`config.mk`:
```
export PLATFORM = ihp-sg13g2
export DESIGN_NAME = instr_fetch_unit
export DESIGN_NICKNAME = d
export VERILOG_FILES = /design/src/rtl/instr_fetch_unit.sv
export SDC_FILE = /design/constraint.sdc
export NUM_CORES = 1
export LEC_CHECK = 0
export BUFFER_PORTS_ARGS = -buffer_cell sg13g2_buf_2
export CAP_MARGIN = 0
export CORE_UTILIZATION = 47
export CTS_CLUSTER_SIZE = 7
export DETAILED_ROUTE_END_ITERATION = 8
export PLACE_DENSITY = 0.77
export SYNTH_ARGS = -nofsm -noshare
export SYNTH_HDL_FRONTEND = slang
export SYNTH_SLANG_ARGS = --single-unit
```
`constraint.sdc`:
```
create_clock -name clk -period 4.25 [get_ports clk]
set_input_delay 0.425 -clock clk [delete_from_list [all_inputs] [get_ports clk]]
set_output_delay 0.425 -clock clk [all_outputs]
set_load 0.05 [all_outputs]
```
`src/rtl/instr_fetch_unit.sv`:
```
// Instruction fetch unit: one outstanding imem read at a time, feeding a DEPTH-entry fetch queue.
// Define FETCH_ALIGN_CHECK_EN to trap misaligned redirects instead of silently aligning them.
module instr_fetch_unit #(
    parameter int           n        = 32,
    parameter int           DEPTH    = 2,
    parameter logic [n-1:0] RESET_PC = '0
) (
    input  logic         clk,
    input  logic         rst,
    input  logic         redirect,
    input  logic [n-1:0] redirect_pc,
    output logic         imem_req,
    output logic [n-1:0] imem_addr,
    input  logic         imem_ack,
    input  logic [n-1:0] imem_rdata,
    output logic         out_valid,
    input  logic         out_ready,
    output logic [n-1:0] out_instr,
    output logic [n-1:0] out_pc,
    output logic         fetch_misaligned
);

    localparam int CW = $clog2(DEPTH);

    typedef enum logic [1:0] {IDLE, BUSY, DROP} state_t;

    state_t         r_state;
    logic [n-1:0]   r_fpc;
    logic           r_req;
    logic [n-1:0]   r_addr;
    logic [CW:0]    r_count;
    logic           r_valid;
    logic           r_mis;
    logic [n-1:0]   r_q_pc    [DEPTH];
    logic [n-1:0]   r_q_instr [DEPTH];

    logic           w_pop;
    logic           w_enq;
    logic [CW:0]    w_count_nxt;
    logic           w_room;
    logic [CW-1:0]  w_wr_idx;
    logic [n-1:0]   w_fpc_inc;
    logic [n-1:0]   w_rpc;
    logic           w_mis;

    always_comb begin
        w_pop       = r_valid && out_ready;
        w_enq       = (r_state == BUSY) && r_req && imem_ack;
        w_count_nxt = r_count + (CW+1)'(w_enq) - (CW+1)'(w_pop);
        // Count includes this cycle's enqueue, so a new request always has a slot waiting.
        w_room      = (w_count_nxt < (CW+1)'(DEPTH));
        w_wr_idx    = CW'(r_count - (CW+1)'(w_pop));
        w_fpc_inc   = r_fpc + n'(4);
`ifdef FETCH_ALIGN_CHECK_EN
        w_rpc       = redirect_pc;
        w_mis       = |redirect_pc[1:0];
`else
        w_rpc       = redirect_pc & ~(n'(3));
        w_mis       = 1'b0;
`endif
    end

    always_ff @(posedge clk) begin
        if (rst) begin
            r_state <= BUSY;
            r_fpc   <= RESET_PC;
            r_req   <= 1'b0;
            r_addr  <= '0;
            r_count <= '0;
            r_valid <= 1'b0;
            r_mis   <= 1'b0;
            for (int unsigned i = 0; i < DEPTH; i++) begin
                r_q_pc[i]    <= '0;
                r_q_instr[i] <= '0;
            end
        end else if (redirect) begin
            r_count <= '0;
            r_valid <= 1'b0;
            r_fpc   <= w_rpc;
            r_mis   <= w_mis;
            if (!r_req || imem_ack) begin
                if (w_mis) begin
                    r_state <= IDLE;
                    r_req   <= 1'b0;
                end else begin
                    r_state <= BUSY;
                    r_req   <= 1'b1;
                    r_addr  <= w_rpc;
                end
            end else begin
                // Request still in flight: keep it on the bus and discard its data later.
                r_state <= DROP;
            end
        end else begin
            if (w_pop) begin
                for (int unsigned i = 0; i + 1 < DEPTH; i++) begin
                    r_q_pc[i]    <= r_q_pc[i+1];
                    r_q_instr[i] <= r_q_instr[i+1];
                end
            end
            if (w_enq) begin
                r_q_pc[w_wr_idx]    <= r_fpc;
                r_q_instr[w_wr_idx] <= imem_rdata;
            end
            r_count <= w_count_nxt;
            r_valid <= (w_count_nxt != '0);
            case (r_state)
                IDLE: begin
                    if (!r_mis && w_room) begin
                        r_state <= BUSY;
                        r_req   <= 1'b1;
                        r_addr  <= r_fpc;
                    end
                end
                BUSY: begin
                    if (!r_req) begin
                        r_req  <= 1'b1;
                        r_addr <= r_fpc;
                    end else if (imem_ack) begin
                        r_fpc <= w_fpc_inc;
                        if (w_room) begin
                            r_addr <= w_fpc_inc;
                        end else begin
                            r_state <= IDLE;
                            r_req   <= 1'b0;
                        end
                    end
                end
                DROP: begin
                    if (imem_ack) begin
                        if (!r_mis && w_room) begin
                            r_state <= BUSY;
                            r_addr  <= r_fpc;
                        end else begin
                            r_state <= IDLE;
                            r_req   <= 1'b0;
                        end
                    end
                end
                default: begin
                    r_state <= IDLE;
                    r_req   <= 1'b0;
                end
            endcase
        end
    end

    assign imem_req         = r_req;
    assign imem_addr        = r_addr;
    assign out_valid        = r_valid;
    assign out_pc           = r_q_pc[0];
    assign out_instr        = r_q_instr[0];
    assign fetch_misaligned = r_mis;

endmodule

```
## Yosys cells after proc, flatten, opt, wreduce, memory -nomap -nowiden

Memory sizes are Yosys's and may differ from the RTL's.
Cells that the tools add are included.

- Memories kept: 2
- Bits in writable memories: 128
- Word-level logic and storage cells: 94
- Output and inout bits: 99
- Register bits: 70
- Bits of input ports: 69

Memories:

| memory | words | width | read ports | clocked after memory_dff | wr ports | line | text |
|---|---|---|---|---|---|---|---|
| r_q_instr | 2 | 32 | 2 | 0 | 2 | 35 | `logic [n-1:0] r_q_instr [DEPTH];` |
| r_q_pc | 2 | 32 | 2 | 0 | 2 | 34 | `logic [n-1:0] r_q_pc [DEPTH];` |

- $lt $le $gt $ge: 1
- Multiplexer cells: 48
- Reduce and logical (&&, ||, !) cells: 19
- Equal/unequal tests: 11
- Add/subtract/negate cells: 4
- Bitwise logic cells: 2

Operators with widths:

| cell | number |
|---|---|
| 2-to-1 mux 32 bit | 15 |
| one-hot mux 32 bit (3 select lines) | 1 |
| OR reduction 32 bit | 2 |
| adder 32 x 3 -> 32 bit (second input constant) | 1 |
| 2-to-1 mux 1 bit | 23 |
| != test 3 bit (second input constant) | 6 |
| 2-to-1 mux 2 bit | 7 |
| AND reduction 5 bit | 2 |
| != test 4 bit (second input constant) | 2 |
| nonzero test 2 bit | 4 |
| one-hot mux 2 bit (3 select lines) | 1 |
| AND reduction 3 bit | 2 |
| AND reduction 4 bit | 1 |
| nonzero test 4 bit | 1 |
| logical AND 1 bit | 3 |
| one-hot mux 1 bit (3 select lines) | 1 |
| adder 2 x 1 -> 2 bit | 1 |
| == test 2 x 1 -> 1 bit (second input constant) | 1 |
| == test 2 bit (second input constant) | 1 |
| logical NOT 2 bit | 1 |
| < comparator 2 bit (second input constant) | 1 |
| != test 2 x 1 -> 1 bit (second input constant) | 1 |
| bitwise OR 1 bit | 2 |
| OR reduction 2 bit | 1 |
| 4 further kinds | 4 |

## Depth between registers and ports, before layout

Gate-level depths: netlist (run 1).

- Depth in word-level cells: 11
- Gate-level depth with buffers: 10
- Gate-level depth less buffers: 6

## Least setup slack after synthesis (run 1)

OpenSTA, ideal clock, no wires.

- Kind: flip-flop to flip-flop
- Start point: register r_req (netlist: imem_req)
- End point: register r_addr[31] (netlist: imem_addr[31])
- Data arrival time: 1.502 ns
- Required time: 4.122 ns
- Setup time: 0.128 ns
- Setup slack: 2.620 ns
- Stages on the path, launching flop included: 11
- Buffers on the path: 4
- Period minus slack after synthesis: 1.630 ns
- Path through: dfrbpq_1 > buf_4 > nand3b_1 > buf_2 > or4_1 > buf_1 > buf_4 > nor4_1 > mux2_1 > or3_1 > o21ai_1

- Cells in the longest elaborated chain, start to end: 9
- Elaborated cells on any way between the ends: 16
- Those cells by class: add/sub (2); order compare (1); eq/ne (3); mux (5); reduce/logical (5)

RTL lines:

| what | line | text |
|---|---|---|
| start: declaration | 29 | `logic r_req;` |
| start signal: assignment | 67 | `r_req <= 1'b0;` |
| start signal: assignment | 84 | `r_req <= 1'b0;` |
| start signal: assignment | 87 | `r_req <= 1'b1;` |
| logical AND 1 bit (2 in a row) | 48 | `w_enq = (r_state == BUSY) && r_req && imem_ack;` |
| adder 2 x 1 -> 2 bit | 49 | `w_count_nxt = r_count + (CW+1)'(w_enq) - (CW+1)'(w_pop);` |
| subtractor 2 x 1 -> 2 bit | 49 |  |
| < comparator 2 bit | 51 | `w_room = (w_count_nxt < (CW+1)'(DEPTH));` |
| 2-to-1 mux 32 bit (2 in a row) | n/a |  |
| one-hot mux 32 bit (3 select lines) | 107 | `case (r_state)` |
| 2-to-1 mux 32 bit | 76 | `end else if (redirect) begin` |
| end signal: assignment | 88 | `r_addr <= w_rpc;` |
| end signal: assignment | 112 | `r_addr <= r_fpc;` |
| end signal: assignment | 118 | `r_addr <= r_fpc;` |
| end: declaration | 30 | `logic [n-1:0] r_addr;` |

Parallel ways exist; a longest one is shown, timed or not. The select of a mux whose other input is x is not followed.
A chain may end at the register's enable or synchronous reset.

==> run summary, run 1 <==
Status = finished, violations left
Failing checks = max-fanout violations
Core footprint = 37500 um^2
Starting Density = 0.477
Gpl congestion = 0.516
Pins over their fanout limit = 1
Multiplexer share of the synthesized area = 0.0112
Clock root buffer = buf_8
P_sw = 0.814 mW
Power per cell area = 209 nW/um^2
Setup TNS Final = 0 ns
Crit Path Class = flop to flop
Synthesis-to-layout area growth = 21.6%
Post-CTS setup buffers = 0
Final hold violation count = 0
CP peak stage delay = 0.70 ns
Avg Inst Size Synth = 16.3 um^2
Worst Path Arrival = 2.77 ns
FF+latch count, synth = 190
Endpoint class of the critical path = flop
YS warnings = 1
IO Pins = 168
Period Utilization, post-route = 0.592
GRT overflow = 0
Hold path cells = 3
Sequential cell area fraction in the yosys report = 0.521
Main combinational cell family by area after synthesis = simple AND/OR/NAND/NOR gates
CP max stage cell = nor4_1
DR WL/cell = 24.9 um
Vias in the first global route = 8727
Register Area = 9310 um^2
Cells along the critical path = nand2_1 > xnor2_1 > nor4_1 > nor4_1 > buf_2 > buf_1 > buf_1 > a22oi_1 > nand2_1
Die H = 230 um
Max-cap viol count = 0
Slew Limit Headroom = 0.647
Post-layout minimum cycle time = 2.52 ns
CTS resizes = 0
Synth Cell Area = 17900 um^2
Hold slack = 0.220 ns
Seq pwr share = 0.560
RSZ-0062 raised after global routing = no
Post-Layout Cell Count = 1491
Tapcell count = 0
Final #Nets = 1560
DP HPWL = 29100 um
Largest net degree at the start of global routing = 17
Pins over their slew limit = 0
Row count = 51
Port buffer count = 160
CP max FO = 8
Yosys cell types = 37
Largest vdd supply drop = 6.88 mV
Commonest cells after routing, fill and taps aside = nand2_1 (286), dfrbpq_1 (190), tiehi (190)
Vias = 8474
Worst slew pin tran = 0.886 ns
DR DRC count = 0
Routed wire length = 37100 um
CTS Hold Bufs = 0
WP data required = 4.50 ns
GRT Total Usage = 0.0924
Xor/xnor share of the synthesized area = 0.0374
Startpoint Class = flop
# setup viols final = 0
LEAKAGE = 1100 nW
Routed length on Metal2 = 19000 um
Clk_skew = 0.00584 ns
Gate Count Post-Synth = 1100
Fill cells = 2033
Ant. Diodes = 0
Complex-gate fraction of the synthesized area = 0.128
Share of cells above drive strength 1 = 0.154
Vias/cell = 5.68
Iteration-0 DRC Markers = 472
CTS tree = built
Final ANT Viol Nets = 0
First-pass GRT wire length = 57700 um
CTS clk-pin slew, worst paths = 0.03 ns
Fmax = 0.398 GHz
Combinational fraction of design power = 0.072
Antenna violations before repair = 0
DR pass1 iterations = 5
Int Pwr = 3.72 mW
Highest Signal Layer = Metal5
HP Class = input port to flop
Die area = 52900 um^2
Metal3 WL = 16900 um
Area occupied by multi-input gates = 7200 um^2
CTS Sinks = 190
Worst skew pair latency = 0.37 ns
Sw Ratio = 0.180
Clock Tree Buf Depth = 3
H-Tree Level Count = 5
Clock share of power = 0.368
WL Metal4 = 1150 um
Dpl cells = 1440
Most common cell after layout, fill and taps aside = nand2_1
Die W = 230 um
R2r worst-path depth = 9
Total CTS buffers = 49
Simple-gate share of the synthesized area = 0.226
-- cell type report --
cell class                      instances  share of cell area
Clock buffer                           49              0.0692
Multi-Input combinational cell        775               0.331
Clock inverter                          2            0.000501
Tie cell                              195              0.0651
Sequential cell                       190               0.428
Timing Repair Buffer                  265               0.102
Inverter                               15             0.00376
-- metrics by stage --
step | utilization | area [um^2] | total power [mW] | setup WS (ns)
2_1_floorplan | - | 19300 | 2.80 | 2.62
3_5_place_dp | 0.540 | 20200 | 2.88 | 1.50
3_3_place_gp | 0.540 | 20200 | 2.88 | 1.62
5_1_grt | 0.580 | 21700 | 4.67 | 1.55
6_report | 0.580 | 21700 | 4.54 | 1.73
4_1_cts | 0.580 | 21700 | 4.55 | 1.80
-- flip-flops by register name, summed over array words and instances (netlist names) --
name	cells
imem_addr	30
r_count	2
out_valid	1
r_q_instr	64
r_q_pc	60
imem_req	1
r_state	2
r_fpc	30
-- synth_stat cells (all sizes together) --
| cell | instances | area [um^2] |
|---|---|---|
| nand2 | 296 | 2180 |
| dfrbpq | 190 | 9310 |
| buf | 118 | 1270 |
| o21ai | 108 | 980 |
| a22oi | 65 | 705 |
| a21oi | 48 | 457 |
| nor2 | 42 | 305 |
| xnor2 | 30 | 435 |
| nand3 | 29 | 263 |
| nor3 | 28 | 269 |
| xor2 | 16 | 232 |
| inv | 15 | 81.6 |
| nand2b | 15 | 136 |
| nand4 | 15 | 163 |
| and2 | 11 | 99.8 |
| mux2 | 11 | 200 |
| nor4 | 11 | 142 |
| nor2b | 8 | 76.2 |
| or3 | 8 | 102 |
| a221oi | 7 | 102 |
| and4 | 7 | 102 |
| a21o | 4 | 50.8 |
| and3 | 4 | 50.8 |
| nand3b | 4 | 50.8 |
| or2 | 4 | 36.3 |
| or4 | 4 | 58.1 |
| tiehi | 1 | 7.26 |
| tielo | 1 | 7.26 |
-- metal layers --
layer	global-route usage	vias up
Metal1	-	4454
Metal2	0.224	3806
Metal3	0.152	205
Metal4	0.000826	9
Metal5	0	-
-- power by group through the flow --
stage               registers, mW  clock network (mW)  logic (mW)
floorplan                    2.60                   0       0.195
global placement             2.56                   0       0.318
detailed placement           2.56                   0       0.323
CTS                          2.54                1.69       0.325
global route                 2.54                1.76       0.358
finish                       2.54                1.67       0.327
-- worst paths after layout --
kind | from | end | slack [ns]
setup / recovery | out_valid$_SDFF_PP0_ | r_q_instr[0][1]$_DFFE_PP_ | 1.73
hold / removal | imem_rdata[18] | r_q_instr[0][18]$_DFFE_PP_ | 0.22
setup reg to reg | out_valid$_SDFF_PP0_ | r_q_instr[0][1]$_DFFE_PP_ | 1.73
hold reg to reg | imem_addr[9]$_SDFFE_PP0P_ | imem_addr[9]$_SDFFE_PP0P_ | 0.29
-- cell families (layout without fill, tap and decap cells) --
logic type	after synthesis	count (layout)
and+or+nand+nor	486	486
AOI/OAI and AO/OA	232	232
DFF	190	190
buffers and inverters	133	331
xor gates and xnor gates	46	46
muxes	11	11
other	2	195
-- worst max-delay path: cells and delay by family, from the launching register on --
kind | cells | cell delay (ns)
AND/OR/NAND/NOR | 4 | 1.08
buffers and inverters | 3 | 0.79
XOR/XNOR | 1 | 0.20
flip-flops | 1 | 0.19
AO/OA/AOI/OAI | 1 | 0.13
Power figures use the tool's default switching activity.
==> run 2: changes to the inputs <==
Clock period 4.25 ns to 2.4 ns, I/O delays scaled along.
==> run summary, run 2 (same netlist as run 1, synthesis figures left out) <==
CTS Sinks = 190
Largest vdd supply drop = 12.4 mV
WL Metal4 = 1290 um
Post-Layout Cell Count = 1507
RSZ-0062 raised after global routing = no
Clock Tree Buf Depth = 3
First-pass GRT wire length = 57400 um
Largest register FFs = 64
Crit Path Class = flop to flop
Die H = 230 um
GRT Total Usage = 0.0926
CTS clk-pin slew, worst paths = 0.03 ns
CP peak stage delay = 0.41 ns
Core footprint = 37500 um^2
Synthesis-to-layout area growth = 22.4%
Vias = 8513
Dpl cells = 1455
WHS Endpoint = r_q_instr[0][9]$_DFFE_PP_
Most common cell after layout, fill and taps aside = nand2_1
Total CTS buffers = 49
Clock root buffer = buf_8
GRT overflow = 0
Worst slew pin tran = 0.458 ns
Iteration-0 DRC Markers = 416
DR DRC count = 0
Commonest cells after routing, fill and taps aside = nand2_1 (286), dfrbpq_1 (190), tiehi (190)
IO Pins = 168
Routed wire length = 36900 um
Family with the most delay on the worst path = simple AND/OR/NAND/NOR gates
Gpl congestion = 0.518
Pins over their slew limit = 0
Post-layout minimum cycle time = 1.98 ns
Die area = 52900 um^2
Power per cell area = 367 nW/um^2
DP HPWL = 29000 um
R2r setup slk = 0.42 ns
CP max stage cell = nor4_1
CP Launch Point = r_state[0]$_SDFFE_PP1P_
Port buffer count = 160
Failing checks = max-fanout violations
Status = finished, violations left
Row count = 51
Worst skew pair latency = 0.37 ns
Area occupied by multi-input gates = 7200 um^2
Worst R2R End = r_q_pc[0][17]$_DFFE_PP_
DR pass1 iterations = 5
LEAKAGE = 1090 nW
Startpoint Class = flop
Slew Limit Headroom = 0.817
Biggest register = r_q_instr
Ant. Diodes = 0
Pins over their fanout limit = 1
CTS tree = built
Fill cells = 2028
Cells along the critical path = nor2b_2 > nand2_1 > nor4_1 > nor2_1 > buf_1 > buf_1 > a22oi_1 > nand2_1
WP buf/inv = 2
Tapcell count = 0
Die W = 230 um
Hold_sp = imem_rdata[9]
Share of cells above drive strength 1 = 0.153
Starting Density = 0.477
Antenna violations before repair = 0
Period Utilization, post-route = 0.825
R2r worst-path depth = 8
Max-cap viol count = 0
Largest net degree at the start of global routing = 17
Metal3 WL = 16900 um
Biggest regs = r_q_instr x64, r_q_pc x60
Final #Nets = 1576
Clk_skew = 0.00629 ns
Vias/cell = 5.65
H-Tree Level Count = 5
Hold path cells = 3
Endpoint class of the critical path = flop
Worst Path Arrival = 2.23 ns
Vias in the first global route = 8698
Final hold violation count = 0
Register Area = 9310 um^2
CP max FO = 8
HP Class = input port to flop
DR WL/cell = 24.5 um
Fmax = 0.505 GHz
# setup viols final = 0
Setup TNS Final = 0 ns
Worst r2r src = r_state[0]$_SDFFE_PP1P_
WP data required = 2.65 ns
Routed length on Metal2 = 18700 um
Final ANT Viol Nets = 0
[run 2: changes by cell type in the layout (fill, tap and decap cells not counted)]
cell and change:
buf_4 +2, dlygate4sd3_1 +1, buf_1 +13
[run 2: layout make-up]
cell class	count	area share
inverters	15	0.00373
clock inverters	2	0.000498
clock buffers	49	0.0688
flip-flops and latches	190	0.425
tie cells	195	0.0647
multi-input cells	775	0.329
repair buffers	281	0.108
[run 2: timing repair]
action	in CTS	in global routing
setup buffers	0	0
endpoints found under the hold margin	0	1
gates resized for setup	0	0
hold buffers	0	1
[run 2: worst min-delay path: cells and delay by family]
| kind | cells | cell delay, ns |
|---|---|---|
| simple gates | 2 | 0.07 |
| buf+inv | 1 | 0.06 |
[run 2: where the power goes]
part | internal (mW) | switching [mW]
logic | 0.186 | 0.398
registers | 4.43 | 0.0689
clock network | 1.98 | 0.974
[run 2: through the flow]
stage | hold slack (ns) | total power [mW] | setup WS (ns) | cell area, um^2 | utilization
finish | 0.0352 | 8.03 | 0.420 | 21900 | 0.584
global route | 0.000488 | 8.28 | 0.235 | 21900 | 0.584
CTS | 0.000448 | 8.08 | 0.427 | 21900 | 0.583
detailed placement | 0.286 | 5.11 | 0.357 | 20300 | 0.543
global placement | 0.281 | 5.10 | 0.401 | 20300 | 0.543
floorplan | 0.278 | 4.95 | 0.770 | 19300 | -
[run 2: worst max path at each step]
| stage | endpoint | slack (ns) | cells after the start |
|---|---|---|---|
| CTS | r_q_pc[0][20]$_DFFE_PP_ | 0.43 | 8 |
| global placement | r_q_pc[0][19]$_DFFE_PP_ | 0.40 | 9 |
| global route | r_q_pc[0][20]$_DFFE_PP_ | 0.23 | 8 |
| finish | r_q_pc[0][17]$_DFFE_PP_ | 0.42 | 8 |
| floorplan | imem_addr[31]$_SDFFE_PP0P_ | 0.77 | 10 |
| detailed placement | r_q_pc[0][17]$_DFFE_PP_ | 0.36 | 9 |
[run 2: metal layers]
metal,track usage,part of all wire,up-vias
Metal2,0.224,0.51,3821
Metal4,0.000743,0.035,4
Metal5,0,0.00051,-
Metal1,-,-,4477
Metal3,0.153,0.46,211
==> run 3: changes to the inputs <==
Clock period 2.4 ns to 2 ns, I/O delays scaled along.
==> run summary, run 3 (same netlist as run 1, synthesis figures left out) <==
Status = finished, violations left
Failing checks = max-fanout violations
Port buffer count = 160
IO Pins = 168
Ant. Diodes = 0
DR WL/cell = 24.8 um
First-pass GRT wire length = 59700 um
Worst slew pin tran = 0.347 ns
Die W = 230 um
Vias in the first global route = 8919
Most common cell after layout, fill and taps aside = nand2_1
Post-CTS setup buffers = 0
Pins over their fanout limit = 1
# setup viols final = 0
Commonest cells after routing, fill and taps aside = nand2_1 (286), dfrbpq_1 (190), tiehi (190)
Clk_skew = 0.00440 ns
CP max FO = 8
GRT Total Usage = 0.0966
Final #Nets = 1625
Final ANT Viol Nets = 0
Pins over their slew limit = 0
Fill cells = 1942
Share of cells above drive strength 1 = 0.155
Design area = 22600 um^2
Placed Area = 20500 um^2
RSZ-0062 raised after global routing = no
CTS Sinks = 190
Largest net degree at the start of global routing = 17
HP Class = input port to flop
Core footprint = 37500 um^2
Antenna violations before repair = 0
Post-placement setup slack = 0.108 ns
Tapcell count = 0
Hold slack = 0.0279 ns
Total power = 9.70 mW
Synthesis-to-layout area growth = 26.2%
Fmax = 0.545 GHz
Startpoint Class = flop
Crit Path Class = flop to flop
Final core area utilization = 0.602
Worst Path Arrival = 2.09 ns
Power per cell area = 430 nW/um^2
Largest vdd supply drop = 15.0 mV
Die area = 52900 um^2
Clock root buffer = buf_8
Biggest register = r_q_instr
CTS tree = built
DR DRC count = 0
Routed wire length = 38500 um
GRT overflow = 0
LEAKAGE = 1070 nW
Post-layout minimum cycle time = 1.83 ns
Starting Density = 0.477
Post-route setup slack = 0.165 ns
Vias/cell = 5.61
Period Utilization, post-route = 0.917
DP HPWL = 29400 um
Total CTS buffers = 49
Worst skew pair latency = 0.37 ns
Slew Limit Headroom = 0.862
Clock Tree Buf Depth = 3
Setup TNS Final = 0 ns
Vias = 8733
Max-cap viol count = 0
Row count = 51
Biggest regs = r_q_instr x64, r_q_pc x60
H-Tree Level Count = 5
Gpl congestion = 0.516
Iteration-0 DRC Markers = 628
Endpoint class of the critical path = flop
Dpl cells = 1473
CTS clk-pin slew, worst paths = 0.03 ns
DR pass1 iterations = 5
Final hold violation count = 0
WP data required = 2.25 ns
Largest register FFs = 64
Die H = 230 um
Post-Layout Cell Count = 1556
[run 3: changes by cell type in the layout (fill, tap and decap cells not counted), sizes merged]
cell         delta
buf            +18
dlygate4sd3    +31
[run 3: cell type report]
| class | count | area [um^2] | share of cell area |
|---|---|---|---|
| sequential | 190 | 9310 | 0.412 |
| multi-input combinational | 775 | 7200 | 0.319 |
| timing repair buffer | 330 | 3050 | 0.135 |
| clock buffer | 49 | 1500 | 0.0666 |
| tie | 195 | 1420 | 0.0627 |
| inverter | 15 | 81.6 | 0.00362 |
| clock inverter | 2 | 10.9 | 0.000482 |
[run 3: worst paths after layout]
kind / start / to / slack (ns) / depth (start not counted)
min reg2reg: imem_addr[9]$_SDFFE_PP0P_ / imem_addr[9]$_SDFFE_PP0P_ / 0.29 / 2
min: redirect_pc[21] / r_fpc[21]$_SDFFE_PP0P_ / 0.03 / 3
max: out_valid$_SDFF_PP0_ / r_q_pc[0][26]$_DFFE_PP_ / 0.17 / 8
max reg2reg: out_valid$_SDFF_PP0_ / r_q_pc[0][26]$_DFFE_PP_ / 0.17 / 8
[run 3: what timing repair did]
item / CTS / global route
hold buffers: 32 / 0
endpoints found under the hold margin: 60 / 0
resized for setup: 0 / 0
[run 3: per-layer routing]
metal   up-vias  wire (um)  share of wire  track usage
Metal1     4591          -              -            -
Metal2     3904      19900           0.52        0.236
Metal3      236      17300           0.45        0.157
Metal4        2       1380          0.036            0
Metal5        -         14        0.00036            0
[run 3: critical path: stages (launching register included)]
cell and delay (ns):
dfrbpq_1 0.19, nand2_1 0.14, xnor2_1 0.17, nor4_1 0.27, buf_1 0.34, buf_1 0.27, buf_1 0.20, nand2_1 0.09
nand2_1 0.04
[run 3: report_power, final]
part / switching (mW) / internal, mW
clock: 1.18 / 2.38
combinational: 0.496 / 0.261
sequential: 0.0773 / 5.31
total: 1.75 / 7.95
